File: src/rtl/univ_shift_reg.sv
// Universal WIDTH-bit register: load, shifts, rotates and serial I/O.
// Includes clear/preset overrides, a saturating shift counter and a sticky illegal-mode flag.
module univ_shift_reg #(
    parameter int              WIDTH      = 8,
    parameter logic [WIDTH-1:0] PRESET_VAL = '1,
    localparam int             CNT_W      = $clog2(WIDTH + 1)
) (
    input  logic             clk,
    input  logic             rst,
    input  logic             en,
    input  logic             clr_bar,
    input  logic             preset_bar,
    input  logic [2:0]       mode,
    input  logic [WIDTH-1:0] d,
    input  logic             ser_in_l,
    input  logic             ser_in_r,
    output logic [WIDTH-1:0] q,
    output logic             ser_out_l,
    output logic             ser_out_r,
    output logic [CNT_W-1:0] shift_cnt,
    output logic             drained,
    output logic             illegal
);

    localparam logic [CNT_W-1:0] CNT_MAX = CNT_W'(WIDTH);

    logic [CNT_W-1:0] cnt_inc;

    // Counter parks at WIDTH so a drained word stays drained.
    assign cnt_inc   = (shift_cnt == CNT_MAX) ? shift_cnt : shift_cnt + 1'b1;
    assign ser_out_l = q[WIDTH-1];
    assign ser_out_r = q[0];
    assign drained   = (shift_cnt == CNT_MAX);

    always_ff @(posedge clk) begin
        if (rst) begin
            q         <= '0;
            shift_cnt <= '0;
            illegal   <= 1'b0;
        end else if (!clr_bar) begin
            q         <= '0;
            shift_cnt <= '0;
        end else if (!preset_bar) begin
            q         <= PRESET_VAL;
            shift_cnt <= '0;
        end else if (en) begin
            unique case (mode)
                3'b000: ;
                3'b001: begin
                    q         <= d;
                    shift_cnt <= '0;
                    illegal   <= 1'b0;
                end
                3'b010: begin
                    q         <= {q[WIDTH-2:0], ser_in_l};
                    shift_cnt <= cnt_inc;
                end
                3'b011: begin
                    q         <= {ser_in_r, q[WIDTH-1:1]};
                    shift_cnt <= cnt_inc;
                end
                3'b100: begin
                    q         <= {q[WIDTH-2:0], q[WIDTH-1]};
                    shift_cnt <= cnt_inc;
                end
                3'b101: begin
                    q         <= {q[0], q[WIDTH-1:1]};
                    shift_cnt <= cnt_inc;
                end
                3'b110: begin
                    q         <= {q[WIDTH-1], q[WIDTH-1:1]};
                    shift_cnt <= cnt_inc;
                end
                3'b111: illegal <= 1'b1;
            endcase
        end
    end

endmodule

File: config.mk
export PLATFORM = ihp-sg13g2
export DESIGN_NAME = univ_shift_reg
export DESIGN_NICKNAME = d
export VERILOG_FILES = /design/src/rtl/univ_shift_reg.sv
export SDC_FILE = /design/constraint.sdc
export NUM_CORES = 1
export LEC_CHECK = 0
export BUFFER_PORTS_ARGS = -buffer_cell sg13g2_buf_2
export CELL_PAD_IN_SITES_DETAIL_PLACEMENT = 1
export CELL_PAD_IN_SITES_GLOBAL_PLACEMENT = 2
export CORE_UTILIZATION = 25
export DETAILED_ROUTE_END_ITERATION = 10
export PLACE_DENSITY = 0.79
export SETUP_SLACK_MARGIN = 0.3
export SLEW_MARGIN = 20
export SYNTH_ARGS = -nofsm -noshare
export SYNTH_HDL_FRONTEND = slang
export SYNTH_SLANG_ARGS = --single-unit
File: constraint.sdc
create_clock -name clk -period 0.9 [get_ports clk]
set_input_delay 0.09 -clock clk [delete_from_list [all_inputs] [get_ports clk]]
set_output_delay 0.09 -clock clk [all_outputs]
set_load 0.005 [all_outputs]
**Yosys cells after proc, flatten, opt, wreduce, memory -nomap -nowiden**

Cells that the tools add are included.

- Word-level logic and storage cells: 35
- Register bits: 13
- Output and inout port bits: 16
- Bits of input ports: 18

- Add/sub/neg operators: 1
- Bitwise logic cells: 2
- Mux-type cells: 6
- Reduce and logical (&&, ||, !) cells: 9
- Equal/unequal tests: 13

Operators with widths:

| kind | number |
|---|---|
| case mux 8 bit (6 select lines) | 1 |
| two-way mux 8 bit | 2 |
| == test 3 bit (second input constant) | 4 |
| case mux 4 bit (2 select lines) | 1 |
| inequality test 7 x 1 -> 1 bit (second input constant) | 1 |
| == test 3 x 2 -> 1 bit (second input constant) | 2 |
| inequality test 2 bit (second input constant) | 3 |
| inequality test 6 x 1 -> 1 bit (second input constant) | 1 |
| AND reduction 3 bit | 2 |
| OR reduction 5 bit | 1 |
| adder 4 x 1 -> 4 bit (second input constant) | 1 |
| == test 4 bit (second input constant) | 1 |
| two-way mux 4 bit | 1 |
| AND reduction 4 bit | 1 |
| nonzero test 2 bit | 2 |
| == test 3 x 1 -> 1 bit (second input constant) | 1 |
| OR reduction 3 bit | 1 |
| NOT 1 bit | 2 |
| case mux 1 bit (2 select lines) | 1 |
| AND reduction 2 bit | 1 |
| OR reduction 2 bit | 1 |

**Longest topological paths before layout**

Gate-level depths: netlist of run 1.

- Depth after elaboration: 4
- Gate-level depth with buffers: 6
- Depth with buffers taken out: 5

**Worst setup path before layout of run 1**

Ideal clock, no wire load.

- Path kind: register to register
- Start: register shift_cnt[1]
- End: register shift_cnt[2]
- Cell stages (with the launch flop): 6
- Required time: 0.781 ns
- Setup slack: -0.062 ns
- Clock period less this slack: 0.962 ns
- Path buffers: 0
- Setup time: 0.119 ns
- Data arrival time: 0.843 ns
- Cell sequence: dfrbpq_1 > or2_1 > nor2_2 > a221oi_1 > o21ai_1 > a21o_1

- Longest elaborated chain between the ends: 3
- Elaborated cells between the ends (all ways): 6
- Those cells by class: add/sub: 1; eq/ne: 2; mux: 2; reduce/logical: 1

Ends and longest elaborated chain:

| element | RTL line | RTL |
|---|---|---|
| start: declaration | 20 | `output logic [CNT_W-1:0] shift_cnt,` |
| start signal: assignment | 56 | `shift_cnt <= cnt_inc;` |
| start signal: assignment | 60 | `shift_cnt <= cnt_inc;` |
| start signal: assignment | 64 | `shift_cnt <= cnt_inc;` |
| == test 4 bit | - |  |
| net drained | 21 | `output logic drained,` |
| inequality test 2 bit (no source line) | - |  |
| AND reduction 3 bit (no source line) | - |  |

The timed path passes the listed nets, and every way through them passes these cells. The select of a mux whose other input is x is not followed.
A chain may end at the register's enable or synchronous reset.

**Final worst setup path of run 1**

- Start: register shift_cnt[2]
- End: register shift_cnt[3]

- Longest elaborated chain between the ends: 3
- Elaborated cells between the ends (all ways): 6
- Those cells by class: add/sub: 1; eq/ne: 2; mux: 2; reduce/logical: 1

Ends and longest elaborated chain:

| element | RTL line | RTL |
|---|---|---|
| adder 4 x 1 -> 4 bit or == test 4 bit (tied branches) | 30 | `assign cnt_inc = (shift_cnt == CNT_MAX) ? shift_cnt : shift_cnt + 1'b1;` |
| two-way mux 4 bit or inequality test 2 bit (tied branches) | - |  |
| case mux 4 bit (2 select lines) or AND reduction 3 bit (tied branches) | - |  |

Parallel ways exist; a longest one is shown, timed or not. The select of a mux whose other input is x is not followed.

==> run summary, run 1 <==
The flow ran to the end, but the final reports show violations. The final reports fail on negative setup slack. The gate count after technology mapping is 133, and the worst relative slew slack is 0.881. Count of distinct cell types in the synthesized netlist: 29.

The worst register-to-register path begins at shift_cnt[2]. The die is 122 µm wide. The run gives 1 as the yosys synthesis warning count. The startpoint identified for the worst hold timing path is rst.

Once detailed placement completed, the half-perimeter wirelength came to 4080 µm. The first global-routing pass estimated 8890 µm of wire. The actual slew at the worst max-slew pin came out at 299 ps. For the number of cell rows, the log shows 22. The first detailed-routing pass ran for 4 iterations. The height of the die works out to 122 µm.

The switching power share of the total is 0.220. Entering global routing, the biggest net connects 9 pins. The register-to-register setup slack was -100 ps; the number of buffers created by CTS was 3. The design draws 1.45 mW.

In this run the worst hold path is classified as input port to flop. CTS placed an instance of buf_4 at the clock tree root. The category of the most critical setup path is flop to flop. After detailed routing, the average wire length per cell comes to 25.6 µm. The worst setup path is launched from a flop. The first element of the critical path is shift_cnt[2]. Initial standard-cell utilization of the core: 0.263.

Summing all placed instances gives a cell area of 2400 µm². The data required time at the worst endpoint came out at 960 ps. The maximum operating frequency was 1000 MHz; the time the worst path needs with I/O delays and setup was 997 ps.

The sequential share of power was 0.572; the worst IR drop on VDD was 0.00313 V. After detailed routing, the number of remaining DRC violations is 0. The signed area change from the synthesized netlist to the final layout came out at 57.5%. The repair_antennas step left the layout with diodes totalling 0. The sequential fraction of the synthesis area is 0.335, and the clock input transition at the sequential cells of the worst setup and hold paths is 50 ps. TritonCTS built the clock tree. After routing the design area is 3000 µm².

The number of hold violations in the final report came out at 0. The logs give 0.0527 for the combined global-route utilization of all metal layers and 0.491 for the global placement routability congestion. In the final design database the tool counted 245 nets. Data arrives at the worst endpoint at 1060 ps.

For this design the total switching power over the nets is 0.319 mW. The final cycle utilization of the critical path was 1.11; the final clock skew was 3.98 ps. The worst setup path is captured at a flop.

For this block, the initial DRC count from the detailed router was 79. Clock tree synthesis found a total of 13 sinks. The combinational share of power came out at 0.242. The count of nets left with antenna violations once routing finished came out at 0. The maximum fanout count along the critical path came out at 4. Max-slew violation total from the final report: 0. The logs give -96.6 ps for the post-layout worst setup margin and 14900 µm² for the floorplan die area.

In this run the tool buffered the top-level ports with 33 buffer cells. Internal power summed over all cells: 1.13 mW. Clock insertion delay at the later pin of the skew report: 180 ps. Fraction of layout instances using a drive strength above 1: 0.412.

The total of endpoints with negative setup slack in the final report is 5, and the total number of H-tree levels is 1. Each instance of the synthesized netlist takes up on average 14.3 µm². The clock passes through at most 2 buffers.

Across the placement rows, the number of tap cells is 0. Summing every instance area after synthesis gives 1900 µm². The number of max-capacitance violations reported was 0.

The logs give 1368 for the number of global-route vias before repair and 264 nW for the leakage dissipation. The cell area power density is 484 nW/µm². The tools report the clock network power share as 0.186. Setup repair after global routing could not meet its margin everywhere.

For the via total after detailed routing, the log shows 1310. Among all flip-flop cells after synthesis, the most frequent one is dfrbpq_1. Global routing finished with a remaining overflow of 0.

The average via count per standard cell was 5.80; the number of max-fanout violations in the final report was 0. 34 I/O pins were placed. The logs give 0 for the number of antenna violations at the first check in global routing and 7220 µm² for the standard cell core area.

Wires add up to 5780 µm. Hold repair after CTS inserted 0 buffers. The register bit count reported by yosys came out at 13.
synthesized netlist by cell type (2+ instances only):
master	n	area share
dfrbpq_1	13	0.33
mux2_1	2	0.019
nor2_1	10	0.038
inv_1	9	0.026
nand2_1	9	0.034
mux2_2	2	0.021
a21o_1	12	0.080
buf_16	2	0.048
nor2b_1	3	0.014
nand3_1	6	0.029
nor3_1	3	0.014
and2_1	2	0.0095
buf_1	6	0.023
a21oi_1	12	0.057
o21ai_1	7	0.033
buf_2	2	0.0095
nand2b_1	4	0.019
a22oi_1	9	0.051
a221oi_1	10	0.076
power by group through the flow:
stage,combinational [mW],sequential (mW),clock [mW]
final,0.351,0.830,0.270
after global routing,0.382,0.830,0.306
after CTS,0.291,0.825,0.281
after detailed placement,0.245,0.833,0
after global placement,0.238,0.832,0
after floorplan,0.157,0.829,0
worst max-delay path, stage by stage, from the launching register on:
cell and delay, ps:
dfrbpq_2 190, or2_1 130, nor2_2 100, a221oi_1 100
buf_2 120, o21ai_1 110, a21o_1 130
metal layers:
layer   track usage  share of wire  wire length (µm)  up-vias
Metal4            0          0.018               106        0
Metal1            -              -                 -      667
Metal5            0              0                 0        -
Metal2        0.145           0.59              3440      619
Metal3       0.0741           0.39              2240       24
worst paths after layout:
kind,endpoint,depth (start not counted)
worst min-delay path,illegal,2
worst max register to register,shift_cnt[3],6
worst min register to register,illegal,2
worst max-delay path,shift_cnt[3],6
sequential cells by signal (all words and copies together) (netlist names):
signal,cells
q,8
shift_cnt,4
illegal,1
cells in the final DEF, fill, tap and decap left out:
cell type	instances
nand4_1	1
o21ai_1	7
xor2_1	1
inv_1	5
a22oi_1	9
buf_1	34
buf_2	37
nor2b_1	3
nand2_1	9
nor3_2	1
a21o_1	12
and2_2	1
buf_16	2
nand3_1	6
nor3_1	2
nand2b_1	2
mux2_1	2
or3_2	1
dfrbpq_1	1
and2_1	1
or4_1	1
tiehi	13
nor4_1	1
nand3b_1	1
nor2_2	7
a21oi_1	7
a21oi_2	5
dfrbpq_2	12
inv_2	3
inv_4	2
buf_4	4
or2_1	1
mux2_2	2
buf_8	14
nor2_1	4
a221oi_1	10
nand2b_2	2
logic make-up after synthesis:
group	count (synthesis)	share of synthesized area
and+or+nand+nor	44	0.202
other	1	0.00381
buffers and inverters	20	0.113
muxes	4	0.0400
DFF	13	0.335
xor gates and xnor gates	1	0.00763
AOI/OAI and AO/OA	50	0.298
per-stage QoR:
step	worst slack (ps)	util	cells	hold WS (ps)	setup TNS, ps
global route	-143	0.415	226	36.4	-508
finish	-96.6	0.415	226	33.5	-237
floorplan	10.5	-	145	143	0
detailed placement	-32.7	0.332	195	220	-225
global placement	-12.7	0.332	195	216	-23.1
CTS	-36.4	0.373	216	27.1	-74.4
repair_timing:
action / CTS / global route
hold endpoints to repair: 0 / 0
endpoints found under the setup margin: 23 / 28
gates cloned: 0 / 0
gates resized for setup: 34 / 25
pin swaps: 19 / 15
setup buffers: 17 / 10
layout make-up:
type | count | area, µm²
multi-input combinational | 99 | 1110
tie | 13 | 94.3
sequential | 13 | 659
inverter | 9 | 65.3
timing repair buffer | 88 | 1020
clock buffer | 3 | 43.5
clock inverter | 1 | 5.44
fill | 541 | 4230
(Power assumes the default switching activity.)
==> run 2, diff against run 1 <==
==> constraint.sdc (replaced) <==
create_clock -name clk -period 0.9 [get_ports clk]
set_input_delay 0.18 -clock clk [delete_from_list [all_inputs] [get_ports clk]]
set_output_delay 0.18 -clock clk [all_outputs]
set_load 0.005 [all_outputs]
==> run summary, run 2 (synthesized netlist as in run 1, its figures left out) <==
The run finished, with violations left. The checks that failed: negative setup slack. The data arrival time at the worst-slack endpoint was 1030 ps (-30 ps); the layout filler cell count was 544 (+0.55%).

The root buffer cell chosen for the clock tree is buf_4. The tools report the final instance count without filler cells as 227 (+0.44%). The maximum fanout count along the critical path was 4 (unchanged). The run gives 4 (unchanged) as the number of iterations in the first detailed-routing pass.

The residual DRC count is 0 (unchanged). The beginning of the worst hold path is rst. The combinational share of power was 0.244 (+0.002).

For the via total after detailed routing, the log shows 1273 (-2.8%). The run gives 1.13 mW (+0.18%) as the internal power summed over all cells. The tools report the number of hold violations in the final report as 0 (unchanged).

The run gives 259 nW (-2.1%) as the leakage dissipation. For the post-layout worst setup margin, the log shows -68.0 ps (+28.6 ps). The maximum operating frequency was 1030 MHz (+3.0%).

The count of input and output buffers is 33 (unchanged). The detailed-route wire length per cell is 24.8 µm (-3.1%), and the height of the die is 122 µm (unchanged). Number of placed I/O pins: 34 (unchanged). The critical path goes through nand2b_1 > o21ai_1 > a221oi_1 > buf_2 > o21ai_1 > a21o_1. The sink of the worst hold path is illegal. For the total of endpoints with negative setup slack in the final report, the log shows 5 (unchanged). The worst setup path is of the flop to flop kind. The run gives 22 (unchanged) as the number of cell rows. TritonCTS built the clock tree. The number of nets still failing antenna checks after routing is 0 (unchanged), and the switching power of the nets is 0.308 mW (-3.2%). The worst flop-to-flop path endpoint is shift_cnt[3]. STA classifies the critical path startpoint as a flop. For the number of buffers created by CTS, the log shows 3 (unchanged). The slowest stage of the critical path is the dfrbpq_2 cell. The run gives 4140 µm (+1.4%) as the half-perimeter wire length of the detailed placement result.

Total number of H-tree levels: 1 (unchanged). The buffer and inverter count on the worst path was 1 (unchanged); the clock network power share was 0.184 (-0.002). The largest registers in the layout are q (8), shift_cnt (4), illegal (1).

In this run the worst hold path is classified as input port to flop. The antenna diode count came out at 0 (unchanged). The number of buffers on the longest clock path was 2 (unchanged); the signed area change from the synthesized netlist to the final layout was 61.5%. The switching power share of the total came out at 0.214 (-0.00575).

Leaving out fill and tap cells, the most frequent cells in the layout are buf_2, buf_1, tiehi. The floorplan die area is 14900 µm² (unchanged), and the worst IR drop on VDD is 0.00550 V (+76%). The path depth of the worst reg2reg path is 6 (unchanged). For the worst slack after detailed placement, the log shows -109 ps (-76.2 ps). The worst relative slew slack is 0.921 (+0.0405). Standard cell core area: 7220 µm² (unchanged). The type of destination of the critical path is a flop. The placed cell count was 203 (+4.1%); the initial standard-cell utilization of the core was 0.263 (unchanged). The run gives 0 (unchanged) as the total congestion overflow after global routing.

Number of buffers inserted for hold repair after clock tree synthesis: 0 (unchanged). The data required time at the worst endpoint came out at 960 ps (about the same). The maximum number of pins on one net before global-route repair is 9 (unchanged), and the time the worst path needs with I/O delays and setup is 968 ps (-28.6 ps).

The register-to-register setup slack came out at -70 ps (+30 ps). The clock input transition at the sequential cells of the worst setup and hold paths was 50 ps (about the same); the number of max-fanout violations in the final report was 0 (unchanged). The global placement routability congestion was 0.491 (about the same). Horizontal die dimension: 122 µm (unchanged).

The stage delay of the slowest cell on the critical path came out at 190 ps (about the same). The most critical setup path has its startpoint at shift_cnt[0]. The run gives 1347 (-1.5%) as the number of global-route vias before repair.

The tools report the final clock skew as 3.83 ps (-0.148 ps). Among the stages of the critical path, the cell type that occurs most often is o21ai_1. The final-layout worst hold slack was 198 ps (+165 ps). The count of cells along the worst hold path was 3 (+1); the combined global-route utilization of all metal layers was 0.0503 (-0.00238). The startpoint identified for the worst register-to-register timing path is shift_cnt[0]. The actual slew at the worst max-slew pin is 197 ps (-102 ps). Total design power: 1.44 mW (-0.56%). The clock insertion delay at the later pin of the skew report is 180 ps (about the same), and the final cycle utilization of the critical path is 1.08 (-0.0318). The first-pass GRT wire length was 8430 µm (-5.2%). The cell area power density was 469 nW/µm² (-3.0%); the well-tap cell count was 0 (unchanged). For the number of clock sinks, the log shows 13 (unchanged). The fraction of layout instances using a drive strength above 1 is 0.401 (-0.0106), and the initial detailed-routing violation count is 57 (-28%).

Setup repair after global routing could not meet its margin everywhere. Number of max-capacitance violations reported: 0 (unchanged). The average via count per standard cell came out at 5.61 (-3.3%).

The logs give 0 (unchanged) for the max-slew violation total from the final report and 0 (unchanged) for the number of antenna violations at the first check in global routing. Sequential share of power: 0.572 (about the same). The number of flip-flops in the largest register is 8 (unchanged), and the total routed wirelength is 5630 µm (-2.7%).

The most common cell after layout, fill and taps aside is buf_2. q holds more flip-flops than any other register. The critical path's top delay family was compound AO/OA/AOI/OAI gates.

The run gives 246 (+0.41%) as the layout net count.
run 2: cell count changes in the layout (fill, tap and decap cells not counted), moves of 2 or more:
cell / before / now
buf_16: 2 / 5
buf_8: 14 / 11
inv_1: 5 / 8
inv_4: 2 / 0
run 2: routing by layer:
layer   vias up  track usage  routed length, µm
Metal3       14       0.0738               2220
Metal4        0            0                 24
Metal1      671            -                  -
Metal5        -            0                  0
Metal2      588        0.135               3380
run 2: what timing repair did:
action / 4_1_cts / 5_1_grt
setup buffers: 14 / 6
setup endpoints to repair: 29 / 29
gates resized for setup: 33 / 20
pin swaps: 9 / 12
run 2: how the worst max path moves through the flow:
stage                   endpoint  slack (ps)  cells past startpoint
CTS                 shift_cnt[3]         -60                      6
global placement    shift_cnt[3]         -90                      8
floorplan           shift_cnt[3]          10                      5
global route        shift_cnt[3]        -120                      6
detailed placement  shift_cnt[3]        -110                      7
finish              shift_cnt[3]         -70                      6
run 2: power groups by stage:
| stage | sequential [mW] | combinational, mW | clock [mW] |
|---|---|---|---|
| after floorplan | 0.829 | 0.161 | 0 |
| after global placement | 0.832 | 0.253 | 0 |
| after detailed placement | 0.832 | 0.261 | 0 |
| after CTS | 0.823 | 0.319 | 0.275 |
| after global routing | 0.827 | 0.383 | 0.303 |
| final | 0.825 | 0.352 | 0.265 |
run 2: worst register-to-register path, delay by kind of cell, from the launching register on:
| family | cells | stage delay [ps] |
|---|---|---|
| AO/OA/AOI/OAI | 4 | 430 |
| buffers and inverters | 1 | 110 |
| flip-flops | 1 | 190 |
| AND/OR/NAND/NOR | 1 | 120 |
run 2: final cells by class:
class | instances | area, µm² | area share
inverters | 9 | 52.6 | 0.0171
repair buffers | 89 | 1100 | 0.358
tie cells | 13 | 94.3 | 0.0307
flip-flops and latches | 13 | 657 | 0.214
multi-input cells | 99 | 1120 | 0.365
clock buffers | 3 | 43.5 | 0.0142
clock inverters | 1 | 5.44 | 0.00177
run 2: per-stage QoR:
| step | util | setup TNS (ps) | instance area, µm² |
|---|---|---|---|
| after floorplan | - | 0 | 2070 |
| after global placement | 0.344 | -850 | 2490 |
| after detailed placement | 0.344 | -1010 | 2490 |
| after CTS | 0.395 | -172 | 2860 |
| after global routing | 0.425 | -451 | 3070 |
| final | 0.425 | -215 | 3070 |
==> run 3, diff against run 2 <==
Settings changed: CORE_MARGIN set to 24, PLACE_DENSITY 0.79 to 0.76.
Clock period 0.9 ns to 1.1 ns, I/O delays scaled along.
==> run summary, run 3 (synthesized netlist as in run 1, its figures left out) <==
The Metal4 layer wire length in the routed design is 150 µm (+530%). The count of cells along the worst hold path was 2 (-1). In the layout the commonest cells are buf_2, tiehi, a21o_1, buf_1, a221oi_1. Path depth of the worst reg2reg path: 7 (+1). Residual DRC count: 0 (unchanged). The initial detailed-routing violation count is 81 (+42%), and the number of flip-flops in the largest register is 8 (unchanged).

Layout net count: 214 (-13%). The number of clock sinks was 13 (unchanged); the maximum number of pins on one net before global-route repair was 9 (unchanged). Number of iterations in the first detailed-routing pass: 4 (unchanged).

The detailed-routing wirelength on Metal2 came out at 3000 µm (-11%). The min-delay analysis places its worst path in the category input port to flop. Antenna diode count: 0 (unchanged). The final cycle utilization of the critical path is 0.894 (-0.182), and the via total after detailed routing is 1135 (-11%). The layout filler cell count is 543 (-0.18%). The fraction of layout instances using a drive strength above 1 came out at 0.390 (-0.0111).

For the total number of H-tree levels, the log shows 1 (unchanged). The most common cell after layout, fill and taps aside was buf_2. The combined global-route utilization of all metal layers is 0.0392 (-0.0112). The run finished with clean final reports. TritonCTS built the clock tree. For the global placement routability congestion, the log shows 0.482 (-1.9%).

The half-perimeter wire length of the detailed placement result came out at 4200 µm (+1.5%). The worst setup path is captured at a flop. The total routed wirelength is 5420 µm (-3.6%).

The worst IR drop on VDD was 0.0109 V (+99%); the clock input transition at the sequential cells of the worst setup and hold paths was 50 ps (about the same). The actual slew at the worst max-slew pin is 269 ps (+71.6 ps). Setup repair after global routing could not meet its margin everywhere. The cell area power density works out to 427 nW/µm² (-9.0%).

Number of max-capacitance violations reported: 0 (unchanged). The largest registers in the layout are q (8), shift_cnt (4), illegal (1). The tools report the number of global-route vias before repair as 1210 (-10%). For the storage element area, the log shows 651 µm² (-0.83%).

Total negative slack for setup checks: 0 ps (+215 ps). The first-pass GRT wire length came out at 7930 µm (-5.9%). The initial standard-cell utilization of the core came out at 0.263 (unchanged). The total congestion overflow after global routing is 0 (unchanged), and the average via count per standard cell is 5.82 (+3.8%). The maximum fanout count along the critical path works out to 4 (unchanged). The tools report the data arrival time at the worst-slack endpoint as 1050 ps (+20 ps).

The final clock skew came out at 2.06 ps (-1.78 ps). Register with the most flip-flops: q. The total of endpoints with negative setup slack in the final report came out at 0 (-5). The logs give 2270 µm (+2.0%) for the sum of Metal3 wire segment lengths after detailed routing and 18300 µm² (+22%) for the floorplan die area.

The total non-filler cell area in the finished layout was 2650 µm² (-14%); the max-slew violation total from the final report was 0 (unchanged). The number of nets still failing antenna checks after routing is 0 (unchanged), and the number of placed I/O pins is 34 (unchanged). Leakage dissipation: 284 nW (+9.7%). The detailed-route wire length per cell is 27.8 µm (+12%).

The tools report the number of cell rows as 22 (unchanged). The number of hold violations in the final report was 0 (unchanged). The cell at the root of the clock tree was buf_4.

The number of max-fanout violations in the final report was 0 (unchanged). The worst relative slew slack came out at 0.893 (-0.0286). The time the worst path needs with I/O delays and setup was 983 ps (+15.1 ps); the total cell area at the placement stage was 2320 µm² (-6.5%).

The tools report the type of origin of the critical path as a flop. The tools report the number of buffers created by CTS as 3 (unchanged). Maximum operating frequency: 1020 MHz (-1.5%). For the number of buffers on the longest clock path, the log shows 2 (unchanged). The area growth from synthesis to layout is 39.2%. The horizontal die dimension was 135 µm (+11%); the share of the core filled with cells was 0.367 (-0.0588). The run gives 1120 µm² (-0.49%) as the area of the multi-input gates. The count of input and output buffers is 33 (unchanged), and the well-tap cell count is 0 (unchanged).

The category of the most critical setup path was flop to flop. Total design power: 1.13 mW (-22%). The height of the die is 135 µm (+11%). The data required time at the worst endpoint was 1170 ps (+210 ps). The standard cell core area was 7220 µm² (unchanged); the clock insertion delay at the later pin of the skew report was 180 ps (about the same).

Number of antenna violations at the first check in global routing: 0 (unchanged).
==> run 3: final cells by class <==
cell class / count / area share
Multi-Input combinational cell: 99 / 0.421
Timing Repair Buffer: 57 / 0.260
Sequential cell: 13 / 0.246
Tie cell: 13 / 0.0356
Inverter: 9 / 0.0192
Clock buffer: 3 / 0.0164
Clock inverter: 1 / 0.00205
==> run 3: what timing repair did <==
item | 4_1_cts | 5_1_grt
resized for setup | 15 | 19
setup endpoints to repair | 15 | 21
hold buffers | 0 | 0
pin swaps | 6 | 10
setup buffers | 4 | 2
==> run 3: per-stage QoR <==
stage,setup slack [ps],std cells,hold WS [ps]
after floorplan,174,145,273
after global placement,31.3,185,325
after detailed placement,9.09,185,327
after CTS,137,193,156
after global routing,67.1,195,160
final,117,195,162
==> run 3: final timing paths <==
path | start | end | slack, ps
setup / recovery | shift_cnt[1] | shift_cnt[0] | 120
hold / removal | rst | illegal | 160
setup reg to reg | shift_cnt[1] | shift_cnt[0] | 120
hold reg to reg | illegal | illegal | 340
==> run 3: worst max-delay path: stages (launching register included) <==
cell,delay (ps)
dfrbpq_2,200
or2_1,90
nor2_2,60
a221oi_1,160
buf_2,130
buf_1,90
nor2_2,30
mux2_1,110
==> run 3: where the power goes <==
group	internal [mW]	switching [mW]	total [mW]
clock	0.104	0.113	0.217
combinational	0.124	0.116	0.240
sequential	0.663	0.0118	0.675
==> run 3: metal layers <==
layer   vias up  share of wire  track usage
Metal1      607              -            -
Metal2      507           0.55        0.101
Metal3       21           0.42       0.0607
Metal4        0          0.028            0
Metal5        -              0            0
